===== src/rtl/implication_arbiter.sv =====
// implication_arbiter
// Sequences one unit-propagation round for the solver. Clause evaluators
// offer implications over valid/ready handshakes; the arbiter grants them
// round-robin and forwards at most one per cycle to the conflict detector.
// A reported conflict freezes the round until the solver clears it. A run of
// quiet cycles ends the round with a one-cycle done pulse.
//
// Ports:
//   clock, reset        system clock; asynchronous active-low reset
//   start, clear        solver pulses: begin a round / abort or acknowledge
//   req_valid/var/val   per-requester implication offers (var packed by index)
//   req_ready           one-hot grant back to the requesters
//   cd_var_idx/val/en   registered implication to the conflict detector
//   cd_conflict         conflict flag, meaningful while cd_en is high
//   busy, done          round running / round finished without conflict
//   conflict_out        level while the arbiter sits in the conflict state
//   issued_count        implications accepted this round (saturating)

module implication_arbiter #(
  parameter int NUM_REQ      = 4,
  parameter int VAR_BITS     = 9,
  parameter int QUIET_CYCLES = 2
) (
  input  logic                        clock,
  input  logic                        reset,
  input  logic                        start,
  input  logic                        clear,
  input  logic [NUM_REQ-1:0]          req_valid,
  input  logic [NUM_REQ*VAR_BITS-1:0] req_var,
  input  logic [NUM_REQ-1:0]          req_val,
  output logic [NUM_REQ-1:0]          req_ready,
  output logic [VAR_BITS-1:0]         cd_var_idx,
  output logic                        cd_val,
  output logic                        cd_en,
  input  logic                        cd_conflict,
  output logic                        busy,
  output logic                        done,
  output logic                        conflict_out,
  output logic [15:0]                 issued_count
);

  localparam int PTR_W = $clog2(NUM_REQ);

  typedef enum logic [1:0] {
    StIdle,
    StRun,
    StConflict,
    StDone
  } state_e;

  state_e              state_q;
  logic [PTR_W-1:0]    rrPtr_q;
  logic [3:0]          quietCnt_q;
  logic [VAR_BITS-1:0] cdVar_q;
  logic                cdVal_q;
  logic                cdEn_q;
  logic                busy_q;
  logic                done_q;
  logic                conflict_q;
  logic [15:0]         issuedCount_q;

  logic                winnerFound;
  logic [PTR_W-1:0]    winnerIdx;
  logic [PTR_W-1:0]    candIdx;
  logic [VAR_BITS-1:0] winnerVar;
  logic                winnerVal;
  logic                grantValid;
  logic                quietHit;
  logic                quietDone;
  logic                conflictHit;
  logic [3:0]          quietCnt_d;
  logic [PTR_W-1:0]    rrPtr_d;
  logic [15:0]         issuedCount_d;

  // Round-robin search: scan upward from the pointer, wrapping naturally
  // because NUM_REQ is a power of two; the first valid requester wins.
  always_comb begin
    winnerFound = 1'b0;
    winnerIdx   = '0;
    candIdx     = '0;
    for (int k = 0; k < NUM_REQ; k++) begin
      candIdx = rrPtr_q + PTR_W'(k);
      if (!winnerFound && req_valid[candIdx]) begin
        winnerFound = 1'b1;
        winnerIdx   = candIdx;
      end
    end
  end

  // Grant qualification and next-value helpers. clear and an incoming
  // conflict both suppress the grant so nothing is accepted that would be lost.
  always_comb begin
    winnerVar     = req_var[int'(winnerIdx)*VAR_BITS +: VAR_BITS];
    winnerVal     = req_val[winnerIdx];
    grantValid    = (state_q == StRun) && !clear && !cd_conflict && winnerFound;
    req_ready     = grantValid ? (NUM_REQ'(1) << winnerIdx) : '0;
    quietHit      = (req_valid == '0) && !cdEn_q;
    quietCnt_d    = quietHit ? (quietCnt_q + 4'd1) : 4'd0;
    quietDone     = quietHit && (quietCnt_d == 4'(QUIET_CYCLES));
    conflictHit   = cdEn_q && cd_conflict;
    rrPtr_d       = winnerIdx + PTR_W'(1);
    issuedCount_d = (issuedCount_q == 16'hFFFF) ? issuedCount_q : (issuedCount_q + 16'd1);
  end

  // Round FSM with registered status outputs. cd_en defaults low every
  // cycle and is raised only by a transfer, giving a one-cycle strobe.
  always_ff @(posedge clock or negedge reset) begin
    if (!reset) begin
      state_q       <= StIdle;
      rrPtr_q       <= '0;
      quietCnt_q    <= '0;
      cdVar_q       <= '0;
      cdVal_q       <= 1'b0;
      cdEn_q        <= 1'b0;
      busy_q        <= 1'b0;
      done_q        <= 1'b0;
      conflict_q    <= 1'b0;
      issuedCount_q <= '0;
    end else begin
      cdEn_q <= 1'b0;
      done_q <= 1'b0;
      unique case (state_q)
        StIdle: begin
          if (!clear && start) begin
            state_q       <= StRun;
            busy_q        <= 1'b1;
            issuedCount_q <= '0;
            quietCnt_q    <= '0;
          end
        end
        StRun: begin
          if (clear) begin
            state_q <= StIdle;
            busy_q  <= 1'b0;
          end else if (conflictHit) begin
            state_q    <= StConflict;
            busy_q     <= 1'b0;
            conflict_q <= 1'b1;
          end else begin
            quietCnt_q <= quietCnt_d;
            if (grantValid) begin
              cdVar_q       <= winnerVar;
              cdVal_q       <= winnerVal;
              cdEn_q        <= 1'b1;
              rrPtr_q       <= rrPtr_d;
              issuedCount_q <= issuedCount_d;
            end
            if (quietDone) begin
              state_q <= StDone;
              busy_q  <= 1'b0;
              done_q  <= 1'b1;
            end
          end
        end
        StConflict: begin
          if (clear) begin
            state_q    <= StIdle;
            conflict_q <= 1'b0;
          end
        end
        StDone: begin
          state_q <= StIdle;
        end
        default: begin
          state_q <= StIdle;
        end
      endcase
    end
  end

  assign cd_var_idx   = cdVar_q;
  assign cd_val       = cdVal_q;
  assign cd_en        = cdEn_q;
  assign busy         = busy_q;
  assign done         = done_q;
  assign conflict_out = conflict_q;
  assign issued_count = issuedCount_q;

endmodule


===== config.mk =====
export PLATFORM = asap7
export DESIGN_NAME = implication_arbiter
export DESIGN_NICKNAME = d
export VERILOG_FILES = /design/src/rtl/implication_arbiter.sv
export SDC_FILE = /design/constraint.sdc
export NUM_CORES = 1
export LEC_CHECK = 0
export BUFFER_PORTS_ARGS = -buffer_cell BUFx2_ASAP7_75t_R
export CAP_MARGIN = 20
export CORE_MARGIN = 1
export CORE_UTILIZATION = 55
export CORNER = WC
export CTS_CLUSTER_SIZE = 8
export DETAILED_ROUTE_END_ITERATION = 10
export HOLD_SLACK_MARGIN = 15.0
export PLACE_DENSITY_LB_ADDON = 0.15
export SLEW_MARGIN = 30
export SYNTH_ARGS = -nofsm -noshare
export SYNTH_HDL_FRONTEND = slang
export SYNTH_SLANG_ARGS = --single-unit

===== constraint.sdc =====
# times in ps, capacitances in fF
create_clock -name clock -period 710 [get_ports clock]
set_input_delay 71 -clock clock [delete_from_list [all_inputs] [get_ports clock]]
set_output_delay 71 -clock clock [all_outputs]
set_load 0.5 [all_outputs]

===== asap7_excerpts/config.mk =====
# Some lines of asap7/config.mk
# A value set with ?= is a default, which the design's own settings replace.
export DONT_USE_CELLS          = *x1p*_ASAP7* *xp*_ASAP7*
export DONT_USE_CELLS          += SDF* ICG*
export IO_PLACER_H             ?= M4
export IO_PLACER_V             ?= M5
export PLACE_DENSITY ?= 0.60
export MIN_ROUTING_LAYER       ?= M2
export MIN_CLK_ROUTING_LAYER   ?= M4
export MAX_ROUTING_LAYER       ?= M7

===== asap7_excerpts/tech.lef =====
# Some lines of asap7/lef/asap7_tech_1x_201209.lef
LAYER M2
  TYPE ROUTING ;
  DIRECTION HORIZONTAL ;
  WIDTH 0.018 ;
  PITCH 0.045 0.036 ;
END M2
LAYER M3
  TYPE ROUTING ;
  DIRECTION VERTICAL ;
  PITCH 0.036 ;
  WIDTH 0.018 ;
END M3
LAYER M4
  TYPE ROUTING ;
  DIRECTION HORIZONTAL ;
  PITCH 0.048 ;
  WIDTH 0.024 ;
END M4
LAYER M5
  TYPE ROUTING ;
  DIRECTION VERTICAL ;
  PITCH 0.048 ;
  WIDTH 0.024 ;
END M5
LAYER M6
  TYPE ROUTING ;
  DIRECTION HORIZONTAL ;
  PITCH 0.064 ;
  WIDTH 0.032 ;
END M6
LAYER M7
  TYPE ROUTING ;
  DIRECTION VERTICAL ;
  PITCH 0.064 ;
  WIDTH 0.032 ;
  TYPE ROUTING ;
  DIRECTION VERTICAL ;
END M7
# Some lines of asap7/lef/asap7sc7p5t_28_R_1x_220121a.lef
SITE asap7sc7p5t
  CLASS CORE ;
  SIZE 0.054 BY 0.270 ;
END asap7sc7p5t

===== asap7_excerpts/setRC.tcl =====
# Some lines of asap7/setRC.tcl
# Resistance in kohm and capacitance in fF, per um of wire. Final timing uses extracted values instead.
set_layer_rc -layer M2 -resistance 4.62311E-02 -capacitance 1.84542E-01
set_layer_rc -layer M3 -resistance 3.63251E-02 -capacitance 1.53955E-01
set_layer_rc -layer M4 -resistance 2.03083E-02 -capacitance 1.89434E-01
set_layer_rc -layer M5 -resistance 1.93005E-02 -capacitance 1.71593E-01
set_layer_rc -layer M6 -resistance 1.18619E-02 -capacitance 1.76146E-01
set_layer_rc -layer M7 -resistance 1.25311E-02 -capacitance 1.47030E-01
set_wire_rc -signal -resistance 3.23151E-02 -capacitance 1.73323E-01
set_wire_rc -clock -resistance 5.13971E-02 -capacitance 1.44549E-01

===== asap7_excerpts/cells.lib =====
/* Excerpt of the cell library that the flow read, with its values unchanged. It holds, for a
   selection of cell families, the type with the most total area after synthesis of run 1. It also
   covers part of the worst setup path after layout of run 1. Some of that path's arcs have their
   delay table, with only the index points near the path's slews and loads. Where several tables fit
   an arc's edges, the slowest sets its delay; tables that set no delay on this path are left out.
   The other tables are samples, cut to their first index points. All files have the units and
   conditions of the first. Other cells, attributes and tables are omitted. */
/* asap7/lib/NLDM/asap7sc7p5t_AO_RVT_SS_nldm_211120.lib.gz */
library (asap7sc7p5t_AO_RVT_SS_nldm_211120) {
  delay_model : table_lookup;
  capacitive_load_unit (1,ff);
  leakage_power_unit : "1pW";
  time_unit : "1ps";
  voltage_unit : "1V";
  nom_temperature : 100;
  nom_voltage : 0.63;
  operating_conditions (PVT_0P63V_100C) {
    process : 1;
    temperature : 100;
    voltage : 0.63;
  }
  cell (AOI221x1_ASAP7_75t_R) {
    area : 0.20412;
    leakage_power () {
      value : 1776.63;
    }
    pin (Y) {
      direction : output;
      function : "(!A1 * !B1 * !C) + (!A1 * !B2 * !C) + (!A2 * !B1 * !C) + (!A2 * !B2 * !C)";
      max_capacitance : 46.08;
    }
    pin (A1) {
      direction : input;
      capacitance : 0.820883;
      rise_capacitance : 0.808829;
      fall_capacitance : 0.820883;
    }
    pin (A2) {
      direction : input;
      capacitance : 0.775728;
      rise_capacitance : 0.771825;
      fall_capacitance : 0.775728;
    }
    pin (B1) {
      direction : input;
      capacitance : 0.822134;
      rise_capacitance : 0.813827;
      fall_capacitance : 0.822134;
    }
    pin (B2) {
      direction : input;
      capacitance : 0.782233;
      rise_capacitance : 0.77932;
      fall_capacitance : 0.782233;
    }
    pin (C) {
      direction : input;
      capacitance : 0.816621;
      rise_capacitance : 0.816621;
      fall_capacitance : 0.814927;
    }
  }
}
/* asap7/lib/NLDM/asap7sc7p5t_INVBUF_RVT_SS_nldm_220122.lib.gz */
library (asap7sc7p5t_INVBUF_RVT_SS_nldm_211120) {
  lu_table_template (delay_template_7x7_x1) {
    variable_1 : input_net_transition;
    variable_2 : total_output_net_capacitance;
  }
  cell (BUFx2_ASAP7_75t_R) {
    area : 0.0729;
    pin (Y) {
      direction : output;
      function : "A";
      max_capacitance : 92.16;
      timing () {
        related_pin : "A";
        timing_sense : positive_unate;
        timing_type : combinational;
        cell_fall (delay_template_7x7_x1) {
          index_1 ("5, 10, 20");
          index_2 ("1.44, 2.88");
          values ( \
            "27.6902, 32.3373", \
            "29.3422, 33.9744", \
            "32.9584, 37.607" \
          );
        }
      }
    }
    pin (A) {
      direction : input;
      capacitance : 0.5065;
      rise_capacitance : 0.5065;
      fall_capacitance : 0.506375;
    }
  }
}
/* asap7/lib/NLDM/asap7sc7p5t_OA_RVT_SS_nldm_211120.lib.gz */
library (asap7sc7p5t_OA_RVT_SS_nldm_211120) {
  lu_table_template (delay_template_7x7_x1) {
    variable_1 : input_net_transition;
    variable_2 : total_output_net_capacitance;
  }
  cell (OAI21x1_ASAP7_75t_R) {
    area : 0.11664;
    pin (Y) {
      direction : output;
      function : "(!A1 * !A2) + (!B)";
      max_capacitance : 46.08;
      timing () {
        related_pin : "B";
        timing_sense : negative_unate;
        timing_type : combinational;
        when : "(!A1 * A2)";
        cell_fall (delay_template_7x7_x1) {
          index_1 ("40, 80");
          index_2 ("1.44, 2.88, 5.76");
          values ( \
            "25.5968, 32.918, 45.6785", \
            "33.9448, 43.7124, 59.3138" \
          );
        }
      }
    }
    pin (A1) {
      direction : input;
      capacitance : 1.02824;
      rise_capacitance : 1.02824;
      fall_capacitance : 1.01848;
    }
    pin (A2) {
      direction : input;
      capacitance : 0.874367;
      rise_capacitance : 0.874367;
      fall_capacitance : 0.872499;
    }
    pin (B) {
      direction : input;
      capacitance : 1.16756;
      rise_capacitance : 1.16664;
      fall_capacitance : 1.16756;
    }
  }
}
/* asap7/lib/NLDM/asap7sc7p5t_SEQ_RVT_SS_nldm_220123.lib */
library (asap7sc7p5t_SEQ_RVT_SS_nldm_220123) {
  power_lut_template (passive_power_template_7x1) {
    variable_1 : input_transition_time;
  }
  cell (DFFASRHQNx1_ASAP7_75t_R) {
    area : 0.37908;
    leakage_power () {
      value : 4004.39;
    }
    pin (QN) {
      direction : output;
      function : "IQN";
      max_capacitance : 46.08;
    }
    pin (CLK) {
      direction : input;
      capacitance : 0.433982;
      rise_capacitance : 0.433982;
      fall_capacitance : 0.433396;
      internal_power () {
        when : "(!D * !RESETN * !SETN * !QN)";
        rise_power (passive_power_template_7x1) {
          index_1 ("5, 10");
          values ( \
            "0.212268, 0.210696" \
          );
        }
      }
    }
    pin (D) {
      direction : input;
      capacitance : 0.527811;
      rise_capacitance : 0.527811;
      fall_capacitance : 0.521693;
    }
    pin (RESETN) {
      direction : input;
      capacitance : 0.704025;
      rise_capacitance : 0.704025;
      fall_capacitance : 0.701066;
    }
    pin (SETN) {
      direction : input;
      capacitance : 1.02641;
      rise_capacitance : 1.02641;
      fall_capacitance : 1.0259;
    }
    ff (IQN,IQNN) {
      clear : "!SETN";
      clocked_on : "CLK";
      next_state : "!D";
      preset : "!RESETN";
    }
  }
}
/* asap7/lib/NLDM/asap7sc7p5t_SIMPLE_RVT_SS_nldm_211120.lib.gz */
library (asap7sc7p5t_SIMPLE_RVT_SS_nldm_211120) {
  lu_table_template (delay_template_7x7_x1) {
    variable_1 : input_net_transition;
    variable_2 : total_output_net_capacitance;
  }
  cell (AND2x2_ASAP7_75t_R) {
    area : 0.08748;
    leakage_power () {
      value : 2258.46;
    }
    pin (Y) {
      direction : output;
      function : "(A * B)";
      max_capacitance : 92.16;
    }
    pin (A) {
      direction : input;
      capacitance : 0.447496;
      rise_capacitance : 0.447496;
      fall_capacitance : 0.437154;
    }
    pin (B) {
      direction : input;
      capacitance : 0.490388;
      rise_capacitance : 0.489888;
      fall_capacitance : 0.490388;
    }
  }
  cell (AND3x1_ASAP7_75t_R) {
    area : 0.08748;
    pin (Y) {
      direction : output;
      function : "(A * B * C)";
      max_capacitance : 46.08;
      timing () {
        related_pin : "C";
        timing_sense : positive_unate;
        timing_type : combinational;
        cell_fall (delay_template_7x7_x1) {
          index_1 ("20, 40");
          index_2 ("0.72, 1.44");
          values ( \
            "27.5578, 31.6213", \
            "34.0864, 38.1808" \
          );
        }
      }
    }
    pin (A) {
      direction : input;
      capacitance : 0.548668;
      rise_capacitance : 0.547046;
      fall_capacitance : 0.548668;
    }
    pin (B) {
      direction : input;
      capacitance : 0.511133;
      rise_capacitance : 0.511133;
      fall_capacitance : 0.501984;
    }
    pin (C) {
      direction : input;
      capacitance : 0.510343;
      rise_capacitance : 0.510343;
      fall_capacitance : 0.499426;
    }
  }
  cell (NAND2x1_ASAP7_75t_R) {
    area : 0.08748;
    pin (Y) {
      direction : output;
      function : "(!A) + (!B)";
      max_capacitance : 46.08;
      timing () {
        related_pin : "B";
        timing_sense : negative_unate;
        timing_type : combinational;
        cell_rise (delay_template_7x7_x1) {
          index_1 ("20, 40");
          index_2 ("1.44, 2.88");
          values ( \
            "22.3197, 31.8669", \
            "29.3877, 39.2225" \
          );
        }
      }
    }
    pin (A) {
      direction : input;
      capacitance : 0.924899;
      rise_capacitance : 0.924899;
      fall_capacitance : 0.89242;
    }
    pin (B) {
      direction : input;
      capacitance : 0.924444;
      rise_capacitance : 0.924352;
      fall_capacitance : 0.924444;
    }
  }
  cell (OR4x1_ASAP7_75t_R) {
    area : 0.10206;
    leakage_power () {
      value : 1032.95;
    }
    pin (Y) {
      direction : output;
      function : "(A) + (B) + (C) + (D)";
      max_capacitance : 46.08;
    }
    pin (A) {
      direction : input;
      capacitance : 0.553988;
      rise_capacitance : 0.553988;
      fall_capacitance : 0.55117;
    }
    pin (B) {
      direction : input;
      capacitance : 0.50988;
      rise_capacitance : 0.503481;
      fall_capacitance : 0.50988;
    }
    pin (C) {
      direction : input;
      capacitance : 0.505853;
      rise_capacitance : 0.497947;
      fall_capacitance : 0.505853;
    }
    pin (D) {
      direction : input;
      capacitance : 0.524946;
      rise_capacitance : 0.515291;
      fall_capacitance : 0.524946;
    }
  }
}

**Word level (Yosys, flattened, before mapping)**

Index checks and enable logic that the tools add are counted.

- Multiplexer cells: 53
- Shift-type cells: 2
- $lt $le $gt $ge: 5
- Bitwise gates (word level): 2
- Multipliers: 1
- Reductions and logical operators: 26
- Equality and inequality tests: 13
- Add/sub/neg operators: 6

Operators by type and width:

| operator | count |
|---|---|
| two-way mux 16 bit | 5 |
| indexed part select 36 x 7 -> 9 bit | 1 |
| one-hot mux 16 bit (2 select lines) | 1 |
| two-way mux 1 bit | 24 |
| two-way mux 4 bit | 5 |
| two-way mux 2 bit | 9 |
| adder 16 x 1 -> 16 bit, second input constant | 1 |
| equality test 16 bit, second input constant | 1 |
| < comparator 2 x 3 -> 1 bit, second input constant | 5 |
| inequality test 2 bit, second input constant | 7 |
| AND reduction 4 bit | 3 |
| binary-select mux 1 bit (select 2 bit) | 5 |
| logical AND 1 bit | 10 |
| one-hot mux 2 bit (4 select lines) | 1 |
| one-hot mux 4 bit (2 select lines) | 1 |
| zero test 1 bit | 6 |
| multiplier 2 x 4 -> 6 bit, second input constant | 1 |
| AND reduction 3 bit | 2 |
| AND reduction 6 bit | 1 |
| adder 2 x 1 -> 2 bit, second input constant | 2 |
| adder 2 bit, second input constant | 2 |
| adder 4 x 1 -> 4 bit, second input constant | 1 |
| equality test 2 bit, second input constant | 2 |
| equality test 4 x 2 -> 1 bit, second input constant | 1 |
| other kinds (8) | 11 |

- Flip-flop bits (word level): 38
- Logic and storage cells: 118
- Bits of input ports: 49
- Output and inout bits: 34

**Depth between registers and ports, before layout**

Gate-level depths: netlist of run 1.

- Depth after elaboration: 17
- Mapped depth: 9

**Worst setup path before layout of run 1**

Ideal clock, no wire load.

- Path type: register to register
- Start: reg issuedCount_q[8] (netlist: issued_count[8])
- End: reg issuedCount_q[1] (netlist: issued_count[1])
- Buffers on the path: 2
- Stages on the path, launching flop included: 7
- Path slack: 215.1 ps
- Clock period less this slack: 494.9 ps
- Required time: 677.6 ps
- Arrival: 462.4 ps
- Cells stage by stage: DFFASRHQNx1 > OR5x2 > OR5x1 > AOI21x1 > BUFx3 > OA211x2 > BUFx6f

- Word-level cells in the longest chain between the ends: 3

Ends and longest elaborated chain:

| item | line | RTL |
|---|---|---|
| start: declaration | 60 | `logic [15:0] issuedCount_q;` |
| start signal: assignment | 146 | `issuedCount_q <= issuedCount_d;` |
| equality test 16 bit | 102 | `issuedCount_d = (issuedCount_q == 16'hFFFF) ? issuedCount_q : (issuedCount_q + 16'd1);` |
| inequality test 2 bit (no line) | - |  |
| AND reduction 6 bit (no line) | - |  |

No other way between the ends.
A chain may end at the register's enable or synchronous reset.

**Final worst setup path of run 1**

- Start: reg rrPtr_q[0]
- End: out req_ready[0]

- Word-level cells in the longest chain between the ends: 14

Ends and longest elaborated chain:

| item | line | RTL |
|---|---|---|
| start: declaration | 52 | `logic [PTR_W-1:0] rrPtr_q;` |
| start signal: assignment | 145 | `rrPtr_q <= rrPtr_d;` |
| parallel branches: the longest is 13 deep, another holds adder 2 x 1 -> 2 bit | - |  |
| two-way mux 4 bit (*) | 96 | `req_ready = grantValid ? (NUM_REQ'(1) << winnerIdx) : '0;` |
| end: declaration | 31 | `output logic [NUM_REQ-1:0] req_ready,` |

Every way passes the cells marked *. The select of a mux whose other input is x is not followed.

**The excerpt's cells in the synthesized netlist of run 1**

Cells by type:

| cell type | count | area of all instances (um^2) |
|---|---|---|
| DFFASRHQNx1 | 38 | 14.405 |
| OR4x1 | 34 | 3.470 |
| AND2x2 | 27 | 2.362 |
| AOI221x1 | 11 | 2.245 |
| OAI21x1 | 17 | 1.983 |
| BUFx2 | 22 | 1.604 |
| AND3x1 | 15 | 1.312 |
| NAND2x1 | 7 | 0.612 |
| other types (25) | 157 | 14.216 |
| total | 328 | 42.209 |

**Slew, load and delay along the final worst setup path of run 1**

Extracted parasitics: loads include the wires, and delays are computed at the effective capacitance, not at the whole load.

- Path type: register to output
- Clock arrival at the launching flip-flop: 76.2 ps

Arc by arc:

| cell type | arc | edge in and out | input wire delay (ps) | slew at the input (ps) | output load (fF) | arc delay (ps) |
|---|---|---|---|---|---|---|
| DFFASRHQNx1 | CLK->QN | rise->fall | 0.0 | 50.2 | 10.12 | 162.9 |
| AO21x1 | A1->Y | fall->fall | 2.8 | 136.5 | 0.99 | 59.0 |
| NAND2x1 | B->Y | fall->rise | 0.1 | 21.1 | 1.92 | 25.8 |
| OAI21x1 | B->Y | rise->fall | 0.1 | 53.9 | 5.28 | 47.4 |
| BUFx3 | A->Y | fall->fall | 1.4 | 64.6 | 5.29 | 51.7 |
| BUFx3 | A->Y | fall->fall | 0.5 | 27.3 | 5.89 | 41.6 |
| AND3x1 | C->Y | fall->fall | 0.7 | 27.8 | 0.58 | 29.3 |
| BUFx2 | A->Y | fall->fall | 0.0 | 14.6 | 0.64 | 28.4 |

- Arrival: 528.2 ps
- Required time: 639.0 ps
- Path slack: 110.8 ps

==> summary.md, run 1 <==
| Metric | Value |
|---|---|
| Status | `finished clean` |
| Synthesized area per cell | `0.1287 sq um` |
| Synth top area cells | `DFFASRHQNx1 (34%), OR4x1 (8.2%), AND2x2 (5.6%)` |
| GRT overflow | `0` |
| Setup Slack @ Placement | `138.2 ps` |
| Overall Power | `160.5 uW` |
| Crit path max fanout | `15` |
| Power density cells | `3144 nW/um^2` |
| Final GP Congestion | `0.5684` |
| Yosys warns | `1` |
| CTS tree | `built` |
| Final hold violation count | `0` |
| Final ANT Viol Nets | `0` |
| Max incr delay on CP | `163 ps` |
| Clock skew | `10.10 ps` |
| First-pass GRT wire length | `1497 um` |
| Die Y | `10.76 um` |
| Tmin final | `599.2 ps` |
| Worst path cell trace | `AO21x1 -> NAND2x1 -> OAI21x1 -> BUFx3 -> BUFx3 -> AND3x1 -> BUFx2` |
| Critical path startpoint category | `flop` |
| Combinational power share | `49.3%` |
| P_sw | `62.44 uW` |
| CTS Buf Count | `5` |
| Crit path required time | `639 ps` |
| Sequential Power Share | `34.0%` |
| Detailed Place HPWL | `701.1 um` |
| Slowest CP cell | `DFFASRHQNx1` |
| MaxCap Viol Count | `0` |
| Synth unique cells | `33` |
| Top cell type by total area after synthesis | `DFFASRHQNx1` |
| Total track usage | `9.984%` |
| Die width | `10.76 um` |
| Number of fill cells in the layout | `473` |
| Sw Ratio | `38.89%` |
| Crit-path most repeated cell | `BUFx3` |
| Internal power | `97.57 uW` |
| Worst-Skew Late Latency | `80 ps` |
| Worst vdd ir | `1136 uV` |
| Power share of the clock group | `16.7%` |
| Die area | `115.8 sq um` |
| Via count | `3606` |
| Synth Instances | `328` |
| Clock Tree Root | `BUFx2` |
| Number of vias per cell | `7.169` |
| Initial drt markers | `93` |
| I/O pin count | `83` |
| Crit path kind | `flop to output port` |
| Most frequent cells in the layout | `BUFx2 (92), INVx1 (44), DFFASRHQNx1 (38), TIEHIx1 (38), OR4x1 (34)` |
| Post-cts gate resize count | `0` |
| Fin nets | `487` |
| Max Freq | `1669 MHz` |
| Area of the mapped netlist | `42.21 sq um` |
| CTS max path bufs | `2` |
| Largest net degree at the start of global routing | `39` |
| Number of H-tree levels | `2` |
| WHS | `24.99 ps` |
| Setup slack on the worst flop-to-flop path | `154 ps` |
| Slew Viols, Final | `0` |
| Initial Util | `56.19%` |
| Most common cell after layout, fill and taps aside | `BUFx2` |
| Critical Path End Type | `output port` |
| # rows | `32` |
| Share of the synthesized area in the top cell type | `34.13%` |
| Final setup fails | `0` |
| Setup ws final | `110.8 ps` |
| Leak | `527.8 nW` |
| WL final | `924 um` |
| CTS sink cnt | `38` |
| Seq/Total Area, Yosys | `34.13%` |
| Area Overhead vs Synth | `20.97%` |
| CTS clk-pin slew, worst paths | `55 ps` |
| Tightest Pin Transition | `190.8 ps` |
| Synthesis-stage register bit count | `38` |
| Residual DRC | `0` |
| Core Region | `75.12 sq um` |
| Pre-antenna DRT Iters | `4` |
| Period utilisation layout | `84.39%` |
| Share of cells above drive strength 1 | `39.41%` |
| Setup TNS | `0 ps` |
| # diodes | `0` |
| Wire per inst | `1.837 um` |
| CP arrival | `528 ps` |
| Vias in the first global route | `3396` |
| Headroom to the max-slew limit | `40.38%` |
| Hold WC Path Type | `primary input to flop` |
| RSZ-0062 raised after global routing | `false` |
| I/O Buffers | `82` |
-- worst paths after layout --
path                             startpoint               end  depth (start not counted)
max reg2reg                 issued_count[2]  issued_count[10]                          5
min in group asynchronous             reset  issued_count[11]                          2
min                                   clear              busy                          3
max                              rrPtr_q[0]      req_ready[0]                          7
min reg2reg                issued_count[15]  issued_count[15]                          1
max in group asynchronous             reset     cd_var_idx[4]                          2
-- cell usage after synthesis --
cell and number:
AND2x2 27, AND3x1 15, AND4x1 15, AND4x2 2, AND5x1 2, AO21x1 20
AO221x1 1, AO222x2 10, AO22x1 1, AO31x2 2, AOI21x1 4, AOI221x1 11
BUFx2 22, BUFx3 1, BUFx5 1, BUFx6f 2, DFFASRHQNx1 38, INVx1 44
INVx4 1, NAND2x1 7, NOR2x1 8, OA211x2 4, OA21x2 9, OAI21x1 17
OR2x2 12, OR2x4 2, OR3x1 8, OR4x1 34, OR4x2 1, OR5x1 3
OR5x2 2, TIEHIx1 1, XNOR2x2 1
-- worst max-delay path, delay by kind of cell, from the launching register on --
family / cells / cell delay [ps]
AO/OA/AOI/OAI: 2 / 106
AND/OR/NAND/NOR: 2 / 55
buffers and inverters: 3 / 122
flip-flops: 1 / 163
-- power by group through the flow --
stage	logic [mW]	clock network [mW]	registers, mW
2_1_floorplan	0.0638	0	0.0529
3_3_place_gp	0.0754	0	0.0557
3_5_place_dp	0.0763	0	0.0558
4_1_cts	0.0766	0.0269	0.0546
5_1_grt	0.0827	0.0284	0.0553
6_report	0.0792	0.0268	0.0546
-- cell type report --
cell class                 count  area (sq um)  area share [%]
inverter                      45         2.012           3.941
clock inverter                 2        0.1458          0.2856
sequential                    38         14.41           28.21
tie                           38         1.662           3.255
clock buffer                   6        0.5395           1.057
timing repair buffer          92         6.780           13.28
multi-input combinational    218         23.65           46.32
tap                           64         1.866           3.655
-- routing by layer --
layer	GRT usage, %	wire length, um	vias to the layer above
M4	2.762	87	58
M3	20.22	449	234
M5	3.876	54	0
M6	0	0	0
M7	0	0	-
M2	22.04	332	1933
M1	-	-	1381
-- logic make-up (layout without fill, tap and decap cells) --
kind of cell              Yosys count  in the layout  synth area share (%)
AOI/OAI and AO/OA                  79             79                 24.46
buffers and inverters              71            145                 9.741
and+or+nand+nor                   138            138                 31.19
xor gates and xnor gates            1              1                0.3800
other                               1             38                0.1036
DFF                                38             38                 34.13
-- state kept, by name, indices dropped and copies added (netlist names) --
signal        count
rrPtr_q           2
done              1
cd_val            1
cd_en             1
quietCnt_q        4
issued_count     16
conflict_out      1
state_q           2
busy              1
cd_var_idx        9
-- per-stage QoR --
stage                     cell area (sq um)  util (%)  cells
after floorplan                       43.83         -    365
after global placement                49.94     66.48    490
after detailed placement              49.95     66.50    490
after CTS                             50.71     67.51    499
after global routing                  51.06     67.97    503
final                                 51.06     67.97    503
-- what timing repair did --
action | in CTS | in global routing
hold endpoints to repair | 38 | 0
hold buffers | 1 | 0
setup buffers | 0 | 0
Note: power is estimated with default switching activity, not from simulation.
==> run 2, diff against run 1 <==
--- a/config.mk
+++ b/config.mk
@@ -8,7 +8,7 @@
 export BUFFER_PORTS_ARGS = -buffer_cell BUFx2_ASAP7_75t_R
 export CAP_MARGIN = 20
 export CORE_MARGIN = 1
-export CORE_UTILIZATION = 55
+export CORE_UTILIZATION = 49
 export CORNER = WC
 export CTS_CLUSTER_SIZE = 8
 export DETAILED_ROUTE_END_ITERATION = 10
==> constraint.sdc (replaced) <==
# times in ps, capacitances in fF
create_clock -name clock -period 510 [get_ports clock]
set_input_delay 51 -clock clock [delete_from_list [all_inputs] [get_ports clock]]
set_output_delay 51 -clock clock [all_outputs]
set_load 0.5 [all_outputs]
==> summary.md, run 2 (synthesized netlist as in run 1, its figures left out) <==
| Metric | Value |
|---|---|
| Clock skew | `9.665 ps` |
| CTS tree | `built` |
| Hold path start | `clear` |
| CTS clk-pin slew, worst paths | `58 ps` |
| GRT overflow | `0` |
| Worst path cell trace | `INVx1 -> OR5x2 -> INVx4 -> BUFx6f -> AND3x1 -> BUFx2` |
| First-pass GRT wire length | `1565 um` |
| Overall Power | `232.9 uW` |
| Hold WC Path Type | `primary input to flop` |
| Crit-path leading delay family | `simple AND/OR/NAND/NOR gates` |
| CTS sink cnt | `38` |
| Final ANT Viol Nets | `0` |
| Initial Util | `49.79%` |
| Tightest Pin Transition | `180.5 ps` |
| Cells on Worst Hold Path | `4` |
| Area Overhead vs Synth | `25.73%` |
| Setup TNS | `0 ps` |
| Crit path buf inv count | `4` |
| Status | `finished clean` |
| Critical path startpoint category | `flop` |
| Max reg flops | `16` |
| Crit path required time | `459 ps` |
| Final setup fails | `0` |
| Post-layout util | `62.61%` |
| Power density cells | `4389 nW/um^2` |
| Largest net degree at the start of global routing | `32` |
| GRT busiest layer | `M2` |
| Setup Slack @ Placement | `33.90 ps` |
| Critical R2R Launch | `issued_count[7]` |
| Number of fill cells in the layout | `532` |
| CTS max path bufs | `2` |
| DP Area | `51.28 sq um` |
| Hold EP | `busy` |
| Period utilisation layout | `96.14%` |
| I/O Buffers | `82` |
| Vias in the first global route | `3405` |
| Share of cells above drive strength 1 | `42.64%` |
| M3 usage | `18.14%` |
| Fin area | `53.07 sq um` |
| CTS Buf Count | `5` |
| Number of H-tree levels | `2` |
| Fin nets | `510` |
| Die width | `11.28 um` |
| I/O pin count | `83` |
| RSZ-0062 raised after global routing | `false` |
| Worst vdd ir | `1589 uV` |
| Setup ws final | `19.68 ps` |
| GRT M2 Usage | `22.66%` |
| Die Y | `11.28 um` |
| DP Cell Count | `510` |
| Crit path kind | `flop to output port` |
| FF-to-FF path depth | `6` |
| CP arrival | `439 ps` |
| # rows | `34` |
| Max Freq | `2039 MHz` |
| MaxCap Viol Count | `0` |
| Slew Viols, Final | `0` |
| Most frequent cells in the layout | `BUFx2 (115), INVx1 (44), DFFASRHQNx1 (38), TIEHIx1 (38), OR4x1 (34)` |
| Final hold violation count | `0` |
| Reg-to-reg critical path endpoint | `issued_count[3]` |
| Clock Tree Root | `BUFx2` |
| Via count | `3613` |
| Die area | `127.3 sq um` |
| Initial drt markers | `135` |
| WL final | `954 um` |
| Critical Path End Type | `output port` |
| # diodes | `0` |
| Setup slack on the worst flop-to-flop path | `27 ps` |
| Number of vias per cell | `6.817` |
| Headroom to the max-slew limit | `43.59%` |
| Final GP Congestion | `0.5768` |
| Tmin final | `490.3 ps` |
| WHS | `24.35 ps` |
| Leak | `565.0 nW` |
| Pre-antenna DRT Iters | `4` |
| Most common cell after layout, fill and taps aside | `BUFx2` |
| Max incr delay on CP | `99 ps` |
| M4 usage | `2.422%` |
| Finished Layout Cells | `530` |
| Detailed Place HPWL | `715.3 um` |
| Residual DRC | `0` |
| Slowest CP cell | `DFFASRHQNx1` |
| Core Region | `84.77 sq um` |
| Wire per inst | `1.800 um` |
| Total track usage | `9.503%` |
| Worst-Skew Late Latency | `81 ps` |
| Crit path max fanout | `20` |
run 2: changes by cell type in the layout (fill, tap and decap cells not counted), sizes merged:
| cell | previous run | this run |
|---|---|---|
| INV | 47 | 46 |
| BUF | 98 | 122 |
run 2: area by class of cell:
| class | count | area (sq um) | area share (%) |
|---|---|---|---|
| Clock inverter | 1 | 0.08748 | 0.1648 |
| Inverter | 45 | 2.012 | 3.791 |
| Timing Repair Buffer | 115 | 8.515 | 16.04 |
| Tie cell | 38 | 1.662 | 3.132 |
| Tap cell | 68 | 1.983 | 3.736 |
| Clock buffer | 7 | 0.7436 | 1.401 |
| Multi-Input combinational cell | 218 | 23.66 | 44.59 |
| Sequential cell | 38 | 14.41 | 27.14 |
run 2: report_power, final:
part / switching, mW / internal, mW
clock: 0.0230 / 0.0202
combinational: 0.0590 / 0.0575
sequential: 0.00555 / 0.0670
run 2: how the worst max path moves through the flow:
stage	startpoint	end	slack [ps]	cells past startpoint
after floorplan	issued_count[8]	issued_count[1]	15	6
after global placement	issued_count[7]	issued_count[3]	39	6
after detailed placement	issued_count[7]	issued_count[3]	34	6
after CTS	state_q[1]	req_ready[0]	8	6
after global routing	state_q[1]	req_ready[0]	0.5	6
final	state_q[1]	req_ready[2]	20	6
run 2: per-layer routing:
metal | wire, um | share of wire, %
M6 | 0 | 0
M2 | 367 | 38
M3 | 461 | 48
M5 | 50 | 5.2
M7 | 0 | 0
M4 | 74 | 7.8
run 2: worst reg2reg max path, stage delays in order, from the launching register on:
cell         delay [ps]
DFFASRHQNx1         109
OR5x2                92
OR5x1                93
AOI21x1              48
BUFx3                54
OR3x1                29
AND3x1               35
run 2: repair_timing:
action / in CTS / in global routing
endpoints found under the hold margin: 41 / 0
setup buffers: 4 / 3
gates resized for setup: 3 / 1
endpoints found under the setup margin: 4 / 4
hold buffers: 5 / 0
